### config.mk
export PLATFORM = ihp-sg13g2
export DESIGN_NAME = pipeline_if_arb_rr
export DESIGN_NICKNAME = d
export VERILOG_FILES = /design/src/rtl/pipeline_if_arb_rr.sv
export SDC_FILE = /design/constraint.sdc
export NUM_CORES = 1
export LEC_CHECK = 0
export ABC_AREA = 1
export BUFFER_PORTS_ARGS = -buffer_cell sg13g2_buf_4
export CORE_ASPECT_RATIO = 0.8
export CORE_MARGIN = 18
export CORE_UTILIZATION = 28
export CTS_BUF_LIST = sg13g2_buf_8 sg13g2_buf_16
export DETAILED_ROUTE_END_ITERATION = 8
export PLACE_DENSITY = 0.55
export SLEW_MARGIN = 20
export SYNTH_ARGS = -nofsm -noshare
export SYNTH_HDL_FRONTEND = slang
export SYNTH_SLANG_ARGS = --single-unit
### constraint.sdc
create_clock -name i_clk -period 3.75 [get_ports i_clk]
set_input_delay 0.1875 -clock i_clk [delete_from_list [all_inputs] [get_ports i_clk]]
set_output_delay 0.1875 -clock i_clk [all_outputs]
set_load 0.05 [all_outputs]
### src/rtl/pipeline_if_arb_rr.sv
// Packet-aware round-robin arbiter: NUM_IN stream requesters share one registered output stage.
// A requester keeps the grant from its first beat until its eop beat transfers.
module pipeline_if_arb_rr #(
   parameter int NUM_IN    = 4,
   parameter int DAT_BYTS  = 8,
   parameter int CTL_BITS  = 8,
   localparam int MOD_BITS = $clog2(DAT_BYTS),
   localparam int SRC_BITS = $clog2(NUM_IN)
) (
   input  logic                         i_clk,
   input  logic                         i_rst,
   input  logic [NUM_IN*DAT_BYTS*8-1:0] i_dat,
   input  logic [NUM_IN-1:0]            i_val,
   input  logic [NUM_IN-1:0]            i_sop,
   input  logic [NUM_IN-1:0]            i_eop,
   input  logic [NUM_IN-1:0]            i_err,
   input  logic [NUM_IN*MOD_BITS-1:0]   i_mod,
   input  logic [NUM_IN*CTL_BITS-1:0]   i_ctl,
   output logic [NUM_IN-1:0]            i_rdy,
   output logic [DAT_BYTS*8-1:0]        o_dat,
   output logic                         o_val,
   output logic                         o_sop,
   output logic                         o_eop,
   output logic                         o_err,
   output logic [MOD_BITS-1:0]          o_mod,
   output logic [CTL_BITS-1:0]          o_ctl,
   output logic [SRC_BITS-1:0]          o_src,
   input  logic                         o_rdy
);

   localparam int DAT_W = DAT_BYTS * 8;

   typedef enum logic {IDLE, LOCKED} state_t;

   state_t                r_state;
   state_t                w_stateNext;
   logic [SRC_BITS-1:0]   r_last;
   logic [SRC_BITS-1:0]   r_lock;
   logic [SRC_BITS-1:0]   w_gnt;
   logic                  w_gntFound;
   logic [SRC_BITS-1:0]   w_sel;
   logic                  w_selOk;
   logic                  w_adv;
   logic                  w_xfer;
   logic                  w_eop;
   logic [NUM_IN-1:0]     w_rdy;

   logic [DAT_W-1:0]      r_dat;
   logic                  r_val;
   logic                  r_sop;
   logic                  r_eop;
   logic                  r_err;
   logic [MOD_BITS-1:0]   r_mod;
   logic [CTL_BITS-1:0]   r_ctl;
   logic [SRC_BITS-1:0]   r_src;

   assign w_adv = ~r_val | o_rdy;

   // Circular search for the first valid requester after the last packet winner.
   always_comb begin : gntSearch
      int w_idx;
      w_idx      = 0;
      w_gnt      = '0;
      w_gntFound = 1'b0;
      for (int k = 1; k <= NUM_IN; k++) begin
         w_idx = (int'(r_last) + k) % NUM_IN;
         if (!w_gntFound && i_val[SRC_BITS'(w_idx)]) begin
            w_gnt      = SRC_BITS'(w_idx);
            w_gntFound = 1'b1;
         end
      end
   end

   always_comb begin
      w_sel   = (r_state == LOCKED) ? r_lock : w_gnt;
      w_selOk = (r_state == LOCKED) | w_gntFound;
      w_rdy   = '0;
      if (w_selOk && w_adv && !i_rst) begin
         w_rdy[w_sel] = 1'b1;
      end
      w_xfer = w_rdy[w_sel] & i_val[w_sel];
      w_eop  = i_eop[w_sel];
   end

   assign i_rdy = w_rdy;

   always_comb begin
      w_stateNext = r_state;
      case (r_state)
         IDLE:    if (w_xfer && !w_eop) w_stateNext = LOCKED;
         LOCKED:  if (w_xfer && w_eop)  w_stateNext = IDLE;
         default: w_stateNext = IDLE;
      endcase
   end

   // The pointer moves only on the first beat of a packet, so a packet counts once.
   always_ff @(posedge i_clk or posedge i_rst) begin
      if (i_rst) begin
         r_state <= IDLE;
         r_last  <= SRC_BITS'(NUM_IN - 1);
         r_lock  <= '0;
      end else begin
         r_state <= w_stateNext;
         if (r_state == IDLE && w_xfer) begin
            r_last <= w_gnt;
            r_lock <= w_gnt;
         end
      end
   end

   always_ff @(posedge i_clk or posedge i_rst) begin
      if (i_rst) begin
         r_dat <= '0;
         r_val <= 1'b0;
         r_sop <= 1'b0;
         r_eop <= 1'b0;
         r_err <= 1'b0;
         r_mod <= '0;
         r_ctl <= '0;
         r_src <= '0;
      end else if (w_adv) begin
         r_val <= w_xfer;
         if (w_xfer) begin
            r_dat <= i_dat[int'(w_sel)*DAT_W +: DAT_W];
            r_sop <= i_sop[w_sel];
            r_eop <= i_eop[w_sel];
            r_err <= i_err[w_sel];
            r_mod <= i_mod[int'(w_sel)*MOD_BITS +: MOD_BITS];
            r_ctl <= i_ctl[int'(w_sel)*CTL_BITS +: CTL_BITS];
            r_src <= w_sel;
         end
      end
   end

   assign o_dat = r_dat;
   assign o_val = r_val;
   assign o_sop = r_sop;
   assign o_eop = r_eop;
   assign o_err = r_err;
   assign o_mod = r_mod;
   assign o_ctl = r_ctl;
   assign o_src = r_src;

endmodule

# Word level (Yosys, flattened, before mapping)
# Index checks and enable logic that the tools add are counted.
totals:
  reg_bits: 86
  inputBits: 319
  output_inout_bits: 85
  elab_cells: 82
classes:
  add_sub_neg: 4
  multipliers: 1
  n_lt_le_gt_ge: 6
  n_shift: 3
  mux: 37
  n_bitwise: 5
  n_reduce_logical: 15
ops:
  columns: ["cell", "n"]
  rows:
  - ["256-bit by 9-bit variable part select with 64-bit output", 1]
  - ["32-bit by 6-bit variable part select with 8-bit output", 1]
  - ["1-bit two-way mux", 20]
  - ["1-bit binary-select mux with 2-bit select", 9]
  - ["2-bit by 4-bit less-than comparator with 1-bit output (second input constant)", 4]
  - ["12-bit by 5-bit variable part select with 3-bit output", 1]
  - ["2-bit two-way mux", 5]
  - ["1-bit logical AND", 9]
  - ["1-bit logical NOT", 5]
  - ["2-bit by 1-bit adder with 2-bit output (second input constant)", 2]
  - ["2-bit adder (second input constant)", 2]
  - ["2-bit by 2-bit multiplier with 4-bit output (second input constant)", 1]
  - ["4-bit two-way mux", 1]
  - ["2-bit by 3-bit less-than comparator with 1-bit output (second input constant)", 1]
  - ["1-bit demux with 2-bit select", 1]
  - ["2-bit by 1-bit >= comparator with 1-bit output (second input constant)", 1]
  - ["1-bit NOT", 2]
  - ["1-bit bitwise OR", 2]
  - ["1-bit case mux with 2 select lines", 1]
  - ["2-bit AND reduction", 1]
  - ["1-bit bitwise AND", 1]

# Depth between registers and ports, before layout
# Gate-level depths: netlist of the first run.
logic_depth:
  word_depth: 26
  depth_mapped: 22
  mapped_depth_nobuf: 19

# Least setup slack after synthesis of the first run
# OpenSTA, ideal clock, no wires.
synth_path:
  path_kind: "in2out"
  start: "in i_rst"
  end: "out i_rdy[1]"
  t_arrival_ps: 2205
  t_required_ps: 3562
  path_slack_ps: 1357
  stages: 4
  n_path_buf: 0
  path_cell_list: "inv_1 > o21ai_1 > a21oi_2 > nor2b_1"
synth_between:
  elab_chain_len: 3
synth_rtl:
  columns: ["element", "line", "text"]
  rows:
  - ["start, declared", "11", "input logic i_rst,"]
  - ["1-bit logical NOT (no source line)", null, null]
  - ["1-bit logical AND", "78", "if (w_selOk && w_adv && !i_rst) begin"]
  - ["4-bit two-way mux", "78", null]
  - ["end, declared", "19", "output logic [NUM_IN-1:0] i_rdy,"]
# Every way passes these cells.

# Worst setup path after layout of the first run
layout_path:
  start: "reg r_last[0]"
  end: "reg r_dat[58], in the netlist o_dat[58]"
layout_between:
  elab_chain_len: 24
  elab_cells_between_ends: 47
  cone_classes: "add/sub (4); order compare (2); shift (1); mux (28); bitwise (2); reduce/logical (10)"
layout_rtl:
  columns: ["element", "line", "text"]
  rows:
  - ["start, declared", "37", "logic [SRC_BITS-1:0] r_last;"]
  - ["start signal, assigned", "100", "r_last <= SRC_BITS'(NUM_IN - 1);"]
  - ["start signal, assigned", "105", "r_last <= w_gnt;"]
  - ["2-bit by 1-bit adder with 2-bit output", "66", "w_idx = (int'(r_last) + k) % NUM_IN;"]
  - ["1-bit binary-select mux with 2-bit select", "67", "if (!w_gntFound && i_val[SRC_BITS'(w_idx)]) begin"]
  - ["1-bit two-way mux (implied by the code) (2 in series)", "67", null]
  - ["1-bit two-way mux", "67", null]
  - ["1-bit logical NOT", "67", null]
  - ["1-bit logical AND", "67", null]
  - ["1-bit two-way mux", "67", null]
  - ["1-bit logical NOT", "67", null]
  - ["[7 not listed]", null, null]
  - ["1-bit logical AND (implied by the code)", "79", "w_rdy[w_sel] = 1'b1;"]
  - ["1-bit two-way mux (implied by the code)", "79", null]
  - ["1-bit demux with 2-bit select", "79", null]
  - ["4-bit two-way mux", "78", null]
  - ["1-bit binary-select mux with 2-bit select", "81", "w_xfer = w_rdy[w_sel] & i_val[w_sel];"]
  - ["1-bit two-way mux (implied by the code)", "81", null]
  - ["1-bit bitwise AND", "81", null]
  - ["2-bit AND reduction (no source line)", null, null]
  - ["end signal, assigned", "124", "r_dat <= i_dat[int'(w_sel)*DAT_W +: DAT_W];"]
  - ["end, declared", "48", "logic [DAT_W-1:0] r_dat;"]
# Several ways; a longest one is shown, not always the timed one. The select of a mux whose other input is x is not followed.
# A chain may end at the register's enable or synchronous reset.

==> results.json, run 1 <==
{
  "status": "finished with violations",
  "failed_checks": "fanout limit",
  "drive_above_1_share_pct": 42.28,
  "period_share_pct": 70.42,
  "drcViolationCount": 0,
  "rows": 44,
  "drv_fanout": 1,
  "final_hold_viol_count": 0,
  "crit_path_end_kind": "flop",
  "track_usage_pct": 9.224,
  "post-route-min-period_ns": 2.641,
  "busiest_layer": "Metal2",
  "drtAntennaViolNets": 0,
  "antennaDiodeCount": 0,
  "yosys_register_bits": 86,
  "synth.area.mux_share_pct": 0,
  "antenna_found_initial": 0,
  "timing.rr.start": "r_last[0]$_DFFE_PP1P_",
  "core_mm2": 0.03545,
  "portBuffers": 403,
  "cts_sinks": 86,
  "synthXorXnorAreaFrac_pct": 0.2846,
  "synthesis.area_mm2": 0.01021,
  "dieHeight_um": 206.8,
  "drt_wl_total_um": 36820,
  "slew-limit-headroom_pct": 79.04,
  "hp-start": "o_rdy",
  "tritoncts": "built",
  "synthMostInstantiatedCell": "nand2_1",
  "metal4_usage_pct": 0,
  "grt_max_degree": 17,
  "drt-initial-drc-count": 233,
  "yosysSeqAreaShare_pct": 41.30,
  "synth_top_area_share_pct": 41.30,
  "yosys_warnings": 1,
  "ctsRootBufferMaster": "buf_8",
  "clk_latency_ns": 0.29,
  "skew_ns": 0.004231,
  "nWellTaps": 0,
  "synth.area.top_cells": "dfrbpq_1, nand2_1, a22oi_1",
  "initial_core_util_pct": 28.79,
  "slowest_stage": "buf_1",
  "ys_types": 26,
  "crit_required_ns": 3.93,
  "grt_use_metal2_pct": 18.76,
  "clkTransAtPathRegs_ns": 0.03,
  "vias_per_cell": 5.445,
  "post-cts-setup-buffer-count": 0,
  "syn_avg_cell_area_um2": 14.27,
  "overflow": 0,
  "dieArea_mm2": 0.05158,
  "fill_cells": 2173,
  "grt_pass1_vias": 7135,
  "worst_pin_slew_ns": 0.5255,
  "holdBufCountCts": 0,
  "netlist_top_cells_count": "nand2_1, a22oi_1, dfrbpq_1, nand2_2, buf_2",
  "path_buf_inv": 6,
  "grt_pass1_wl_um": 52870,
  "startpoint_type": "flop",
  "max_freq_mhz": 378.7,
  "slowest_delay_ns": 0.27,
  "min_to": "o_val$_DFFE_PP0P_",
  "synth-simple-area-share_pct": 31.08,
  "fp.dieW_um": 249.5,
  "syn_to_final_growth_pct": 62.44,
  "wl_per_cell_um": 31.26,
  "clock_path_buffers": 2,
  "finalNetCount": 1489,
  "drv_slew": 0,
  "cts_buffers": 17,
  "setup-violations-final": 0,
  "place_hpwl_um": 32060,
  "crit_family": "buffers and inverters",
  "top_level_ports": 404,
  "hold_path_depth": 2,
  "r2r_cells": 19,
  "critPathMaxFanout": 8,
  "worstReg2RegEnd": "o_dat[58]$_DFFE_PP0P_",
  "synth_compound_area_share_pct": 17.14,
  "ys.flop_type": "dfrbpq_1",
  "crit_top_cell": "nand2_2",
  "synth_comb_area_leader": "simple AND/OR/NAND/NOR gates",
  "gp_congestion": 0.6325,
  "num_vias": 6414,
  "htreeDepth": 4,
  "ctsResizeCount": 0,
  "yosysTopAreaCell": "dfrbpq_1",
  "setup_tns_ns": 0,
  "reg2reg_slack_ns": 1.11,
  "use_metal3_pct": 18.08,
  "synthCells": 715,
  "firstDrtPassIters": 4,
  "hp-class": "input pin to flop",
  "crit_path_cell_trace": "buf_1 -> inv_8 -> nand2_2 -> nand2_2 -> nor2_2 -> nand4_1 -> nand3_1 -> nand2_2 -> nand2_2 -> nor2_1 -> nor2_1 -> nand2_2 -> nand2_2 -> buf_1 -> buf_1 -> buf_1 -> buf_1 -> nand2_2 -> nand2_1",
  "cp_data_arrival_time_ns": 2.82,
  "maxCapViolations": 0,
  "rsz0062_at_grt": "false",
  "crit_type": "flop to flop",
  "syn_nets": 1034
}
## cell families (layout without fill, tap and decap cells)
| family | Yosys count | in the layout |
|---|---|---|
| simple gates | 396 | 396 |
| compound gates | 162 | 162 |
| xor+xnor | 2 | 2 |
| flops | 86 | 86 |
| buf+inv | 69 | 532 |
## per-stage QoR
stage / hold WS [ns] / instances / utilization, % / setup WS (ns) / area, um^2
after floorplan: 0.2637 / 715 / - / 1.357 / 10210
after global placement: 0.2785 / 1151 / 44.50 / 1.236 / 15770
after global routing: 0.02561 / 1178 / 46.77 / 0.8335 / 16580
final: 0.04594 / 1178 / 46.77 / 1.109 / 16580
after detailed placement: 0.2825 / 1151 / 44.50 / 1.121 / 15770
after CTS: 0.02569 / 1178 / 46.77 / 1.101 / 16580
## cell usage in the layout (no fill, tap or decap)
cell type,synthesis,final
nand2_1,296,296
nor2b_1,3,3
buf_1,11,83
a21oi_1,2,2
dfrbpq_1,86,86
inv_1,10,20
xnor2_1,1,1
nor3_1,3,3
and2_1,3,3
inv_2,2,2
a21oi_2,1,1
inv_8,2,2
buf_2,16,4
nor2_2,2,2
nand2b_1,1,1
buf_8,13,1
nand3_1,5,5
xor2_1,1,1
a22oi_1,154,154
nand2_2,64,64
buf_4,9,404
nand4_1,5,5
nor2_1,12,12
o21ai_1,5,5
buf_16,6,16
nor2b_2,2,2
## metal layers
layer   vias up  wire, um  part of all wire (%)
Metal1     3424         -                     -
Metal4        0       372                   1.0
Metal3       57     20040                    54
Metal2     2933     16400                    45
Metal5        -         0                     0
## state kept, by name (all words and copies together), names as in the netlist
name / flops
r_lock: 2
o_src: 2
r_state: 1
o_val: 1
o_eop: 1
o_sop: 1
r_last: 2
o_ctl: 8
o_err: 1
o_mod: 3
o_dat: 64
## worst max-delay path by stage
stage                          startpoint  slack, ns  cells past startpoint               endpoint
floorplan                           i_rst       1.36                      4               i_rdy[1]
CTS                 r_last[0]$_DFFE_PP1P_       1.10                     19  o_dat[58]$_DFFE_PP0P_
global route        r_last[0]$_DFFE_PP1P_       0.83                     19  o_dat[58]$_DFFE_PP0P_
global placement    r_last[0]$_DFFE_PP1P_       1.24                     19  o_dat[57]$_DFFE_PP0P_
detailed placement  r_last[0]$_DFFE_PP1P_       1.12                     19  o_dat[58]$_DFFE_PP0P_
finish              r_last[0]$_DFFE_PP1P_       1.11                     19  o_dat[58]$_DFFE_PP0P_
## final cells by class
type | instances | area [um^2] | area share (%)
inverters | 14 | 105.2 | 0.6348
clock inverters | 10 | 54.43 | 0.3283
multi-input cells | 560 | 4953 | 29.88
flip-flops and latches | 86 | 4213 | 25.41
repair buffers | 491 | 6503 | 39.23
clock buffers | 17 | 749.3 | 4.520
Power of run 1 is not shown: default switching activity piles up to over one toggle a cycle in this logic, so the estimate is an artifact.
==> inputs of run 2 (changes only) <==
--- a/config.mk
+++ b/config.mk
@@ -5,7 +5,7 @@
 export SDC_FILE = /design/constraint.sdc
 export NUM_CORES = 1
 export LEC_CHECK = 0
-export ABC_AREA = 1
+export ABC_AREA = 0
 export BUFFER_PORTS_ARGS = -buffer_cell sg13g2_buf_4
 export CORE_ASPECT_RATIO = 0.8
 export CORE_MARGIN = 18
==> constraint.sdc (replaced) <==
create_clock -name i_clk -period 2.6 [get_ports i_clk]
set_input_delay 0.13 -clock i_clk [delete_from_list [all_inputs] [get_ports i_clk]]
set_output_delay 0.13 -clock i_clk [all_outputs]
set_load 0.05 [all_outputs]
==> run 2 against run 1 <==
The run still ends with fanout limit unresolved. Worst setup slack worse by 0.67 ns. Area after synthesis decreased by 2.3%. Die area fell by 1.9%. Non-clock buffer count decreased by 27. Synthesized cell count down 52%. Critical endpoint is now o_dat[19]$_DFFE_PP0P_.
==> results.json, run 2 <==
{
  "gp_congestion": 0.6203,
  "switchingPower_mw": 3.299,
  "worst_pin_slew_ns": 0.4479,
  "cts_sinks": 86,
  "fp.dieW_um": 247.0,
  "cp_data_arrival_time_ns": 2.34,
  "yosys_warnings": 1,
  "drv_fanout": 1,
  "place_hpwl_um": 28340,
  "largest_reg_flops": 64,
  "power.share.clock_pct": 13.5,
  "slew-limit-headroom_pct": 82.14,
  "post-cts-setup-buffer-count": 0,
  "htreeDepth": 4,
  "nWellTaps": 0,
  "p_per_area_mw_per_mm2": 615.7,
  "syn_nets": 664,
  "setup_tns_ns": 0,
  "portBuffers": 403,
  "overflow": 0,
  "crit_type": "flop to flop",
  "finalNetCount": 1115,
  "seqPwrFrac_pct": 29.7,
  "rows": 44,
  "skew_ns": 0.008615,
  "drtAntennaViolNets": 0,
  "layout_commonest_cell": "buf_4",
  "p_int_mw": 6.842,
  "antennaDiodeCount": 0,
  "antenna_found_initial": 0,
  "crit_family": "compound AO/OA/AOI/OAI gates",
  "cts_buffers": 17,
  "synth.area.top_cells": "dfrbpq_1, mux4_1, mux2_1",
  "clkTransAtPathRegs_ns": 0.03,
  "ctsRootBufferMaster": "buf_8",
  "dieHeight_um": 204.8,
  "synthMostInstantiatedCell": "dfrbpq_1",
  "path_buf_inv": 3,
  "top_level_ports": 404,
  "maxCapViolations": 0,
  "wl_per_cell_um": 40.04,
  "drv_slew": 0,
  "final_hold_viol_count": 0,
  "slowest_stage": "a221oi_1",
  "crit_top_cell": "mux2_1",
  "total_power_mw": 10.14,
  "drt_wl_total_um": 32200,
  "clk_latency_ns": 0.30,
  "swShare_pct": 32.53,
  "reg2reg_slack_ns": 0.44,
  "synth_top_area_share_pct": 42.26,
  "p_leak_nw": 1342,
  "failed_checks": "fanout limit",
  "grt_pass1_wl_um": 45940,
  "final_cell_mix": "buf_4, dfrbpq_1, mux2_1",
  "synthCells": 345,
  "place_inst": 776,
  "rsz0062_at_grt": "false",
  "startpoint_type": "flop",
  "post-route-min-period_ns": 2.160,
  "holdBufCountCts": 0,
  "yosysSeqAreaShare_pct": 42.26,
  "dieArea_mm2": 0.05057,
  "period_share_pct": 83.09,
  "ys_types": 26,
  "ir_drop_v": 0.007428,
  "crit_path_end_kind": "flop",
  "critPathMaxFanout": 7,
  "hold-worst-slack_ns": 0.1840,
  "grt_max_degree": 17,
  "ctsResizeCount": 0,
  "initial_core_util_pct": 28.45,
  "vias_per_cell": 5.751,
  "final_cells": 804,
  "crit_path_cell_trace": "mux2_1 -> a221oi_1 -> a22oi_1 -> a21o_1 -> a21oi_2 -> buf_8 -> buf_1 -> buf_2 -> mux2_1",
  "drive_above_1_share_pct": 54.85,
  "ys.flop_type": "dfrbpq_1",
  "slowest_delay_ns": 0.40,
  "num_vias": 4624,
  "yosysTopAreaCell": "dfrbpq_1",
  "fill_cells": 1921,
  "synthesis.area_mm2": 0.009970,
  "crit_required_ns": 2.78,
  "max_freq_mhz": 462.9,
  "netlist_top_cells_count": "dfrbpq_1, mux2_1, mux4_1, inv_1",
  "status": "finished with violations",
  "track_usage_pct": 8.327,
  "yosys_register_bits": 86,
  "hp-class": "input pin to flop",
  "firstDrtPassIters": 4,
  "setup-violations-final": 0,
  "syn_to_final_growth_pct": 65.22,
  "comb_power_share_pct": 56.8,
  "clock_path_buffers": 2,
  "grt_pass1_vias": 5468,
  "drcViolationCount": 0,
  "syn_avg_cell_area_um2": 28.90,
  "core_mm2": 0.03505,
  "tritoncts": "built",
  "drt-initial-drc-count": 203
}
[run 2: changes by cell type after synthesis, moves of 12 or more]
cell	delta
buf_2	-12
mux2_1	+81
nand2_1	-290
buf_8	-13
mux4_1	+79
a22oi_1	-153
nand2_2	-64
[run 2: cell families after synthesis]
family / count (synthesis) / share of synthesized area, %
AND/OR/NAND/NOR: 31 / 2.639
buffers and inverters: 43 / 7.407
flip-flops: 86 / 42.26
multiplexers: 161 / 45.13
AO/OA/AOI/OAI: 24 / 2.566
[run 2: worst paths after layout]
| path | from | endpoint | cells past startpoint |
|---|---|---|---|
| setup / recovery | r_last[1]$_DFFE_PP1P_ | o_dat[19]$_DFFE_PP0P_ | 9 |
| setup reg to reg | r_last[1]$_DFFE_PP1P_ | o_dat[19]$_DFFE_PP0P_ | 9 |
| hold reg to reg | r_lock[1]$_DFFE_PP0P_ | r_lock[1]$_DFFE_PP0P_ | 1 |
| min in group asynchronous | i_rst | r_last[1]$_DFFE_PP1P_ | 3 |
| hold / removal | i_dat[122] | o_dat[58]$_DFFE_PP0P_ | 3 |
| max in group asynchronous | i_rst | o_eop$_DFFE_PP0P_ | 4 |
[run 2: final cells by class]
class / count / area, um^2 / share of cell area (%)
timing repair buffer: 464 / 6378 / 38.72
multi-input combinational: 216 / 5019 / 30.47
clock inverter: 10 / 54.43 / 0.3304
inverter: 11 / 59.88 / 0.3635
sequential: 86 / 4213 / 25.58
clock buffer: 17 / 749.3 / 4.549
[run 2: power groups by stage]
stage	Combinational (mW)	Clock, mW	Sequential [mW]
global placement	5.81	0	3.03
finish	5.76	1.37	3.01
detailed placement	5.84	0	3.03
floorplan	3.39	0	3.98
CTS	5.84	1.40	3.03
global route	6.06	1.45	3.08
[run 2: through the flow]
step	setup slack, ns	instance area, um^2	utilization (%)
after floorplan	0.7741	9970	-
after CTS	0.4293	16460	46.96
after global placement	0.6052	15650	44.66
after detailed placement	0.4483	15650	44.66
after global routing	0.3255	16470	47.00
final	0.4396	16470	47.00
[run 2: metal layers]
metal | up-vias | GRT usage, % | wire, um
Metal2 | 2139 | 20.82 | 17780
Metal5 | - | 0 | 0
Metal3 | 48 | 13.32 | 14260
Metal4 | 0 | 0 | 165
Metal1 | 2437 | - | -
[run 2: worst min-delay path, stage by stage]
cell    delay (ns)
buf_4         0.06
mux4_1        0.14
mux2_1        0.08
Note: power is estimated with default switching activity, not from simulation.
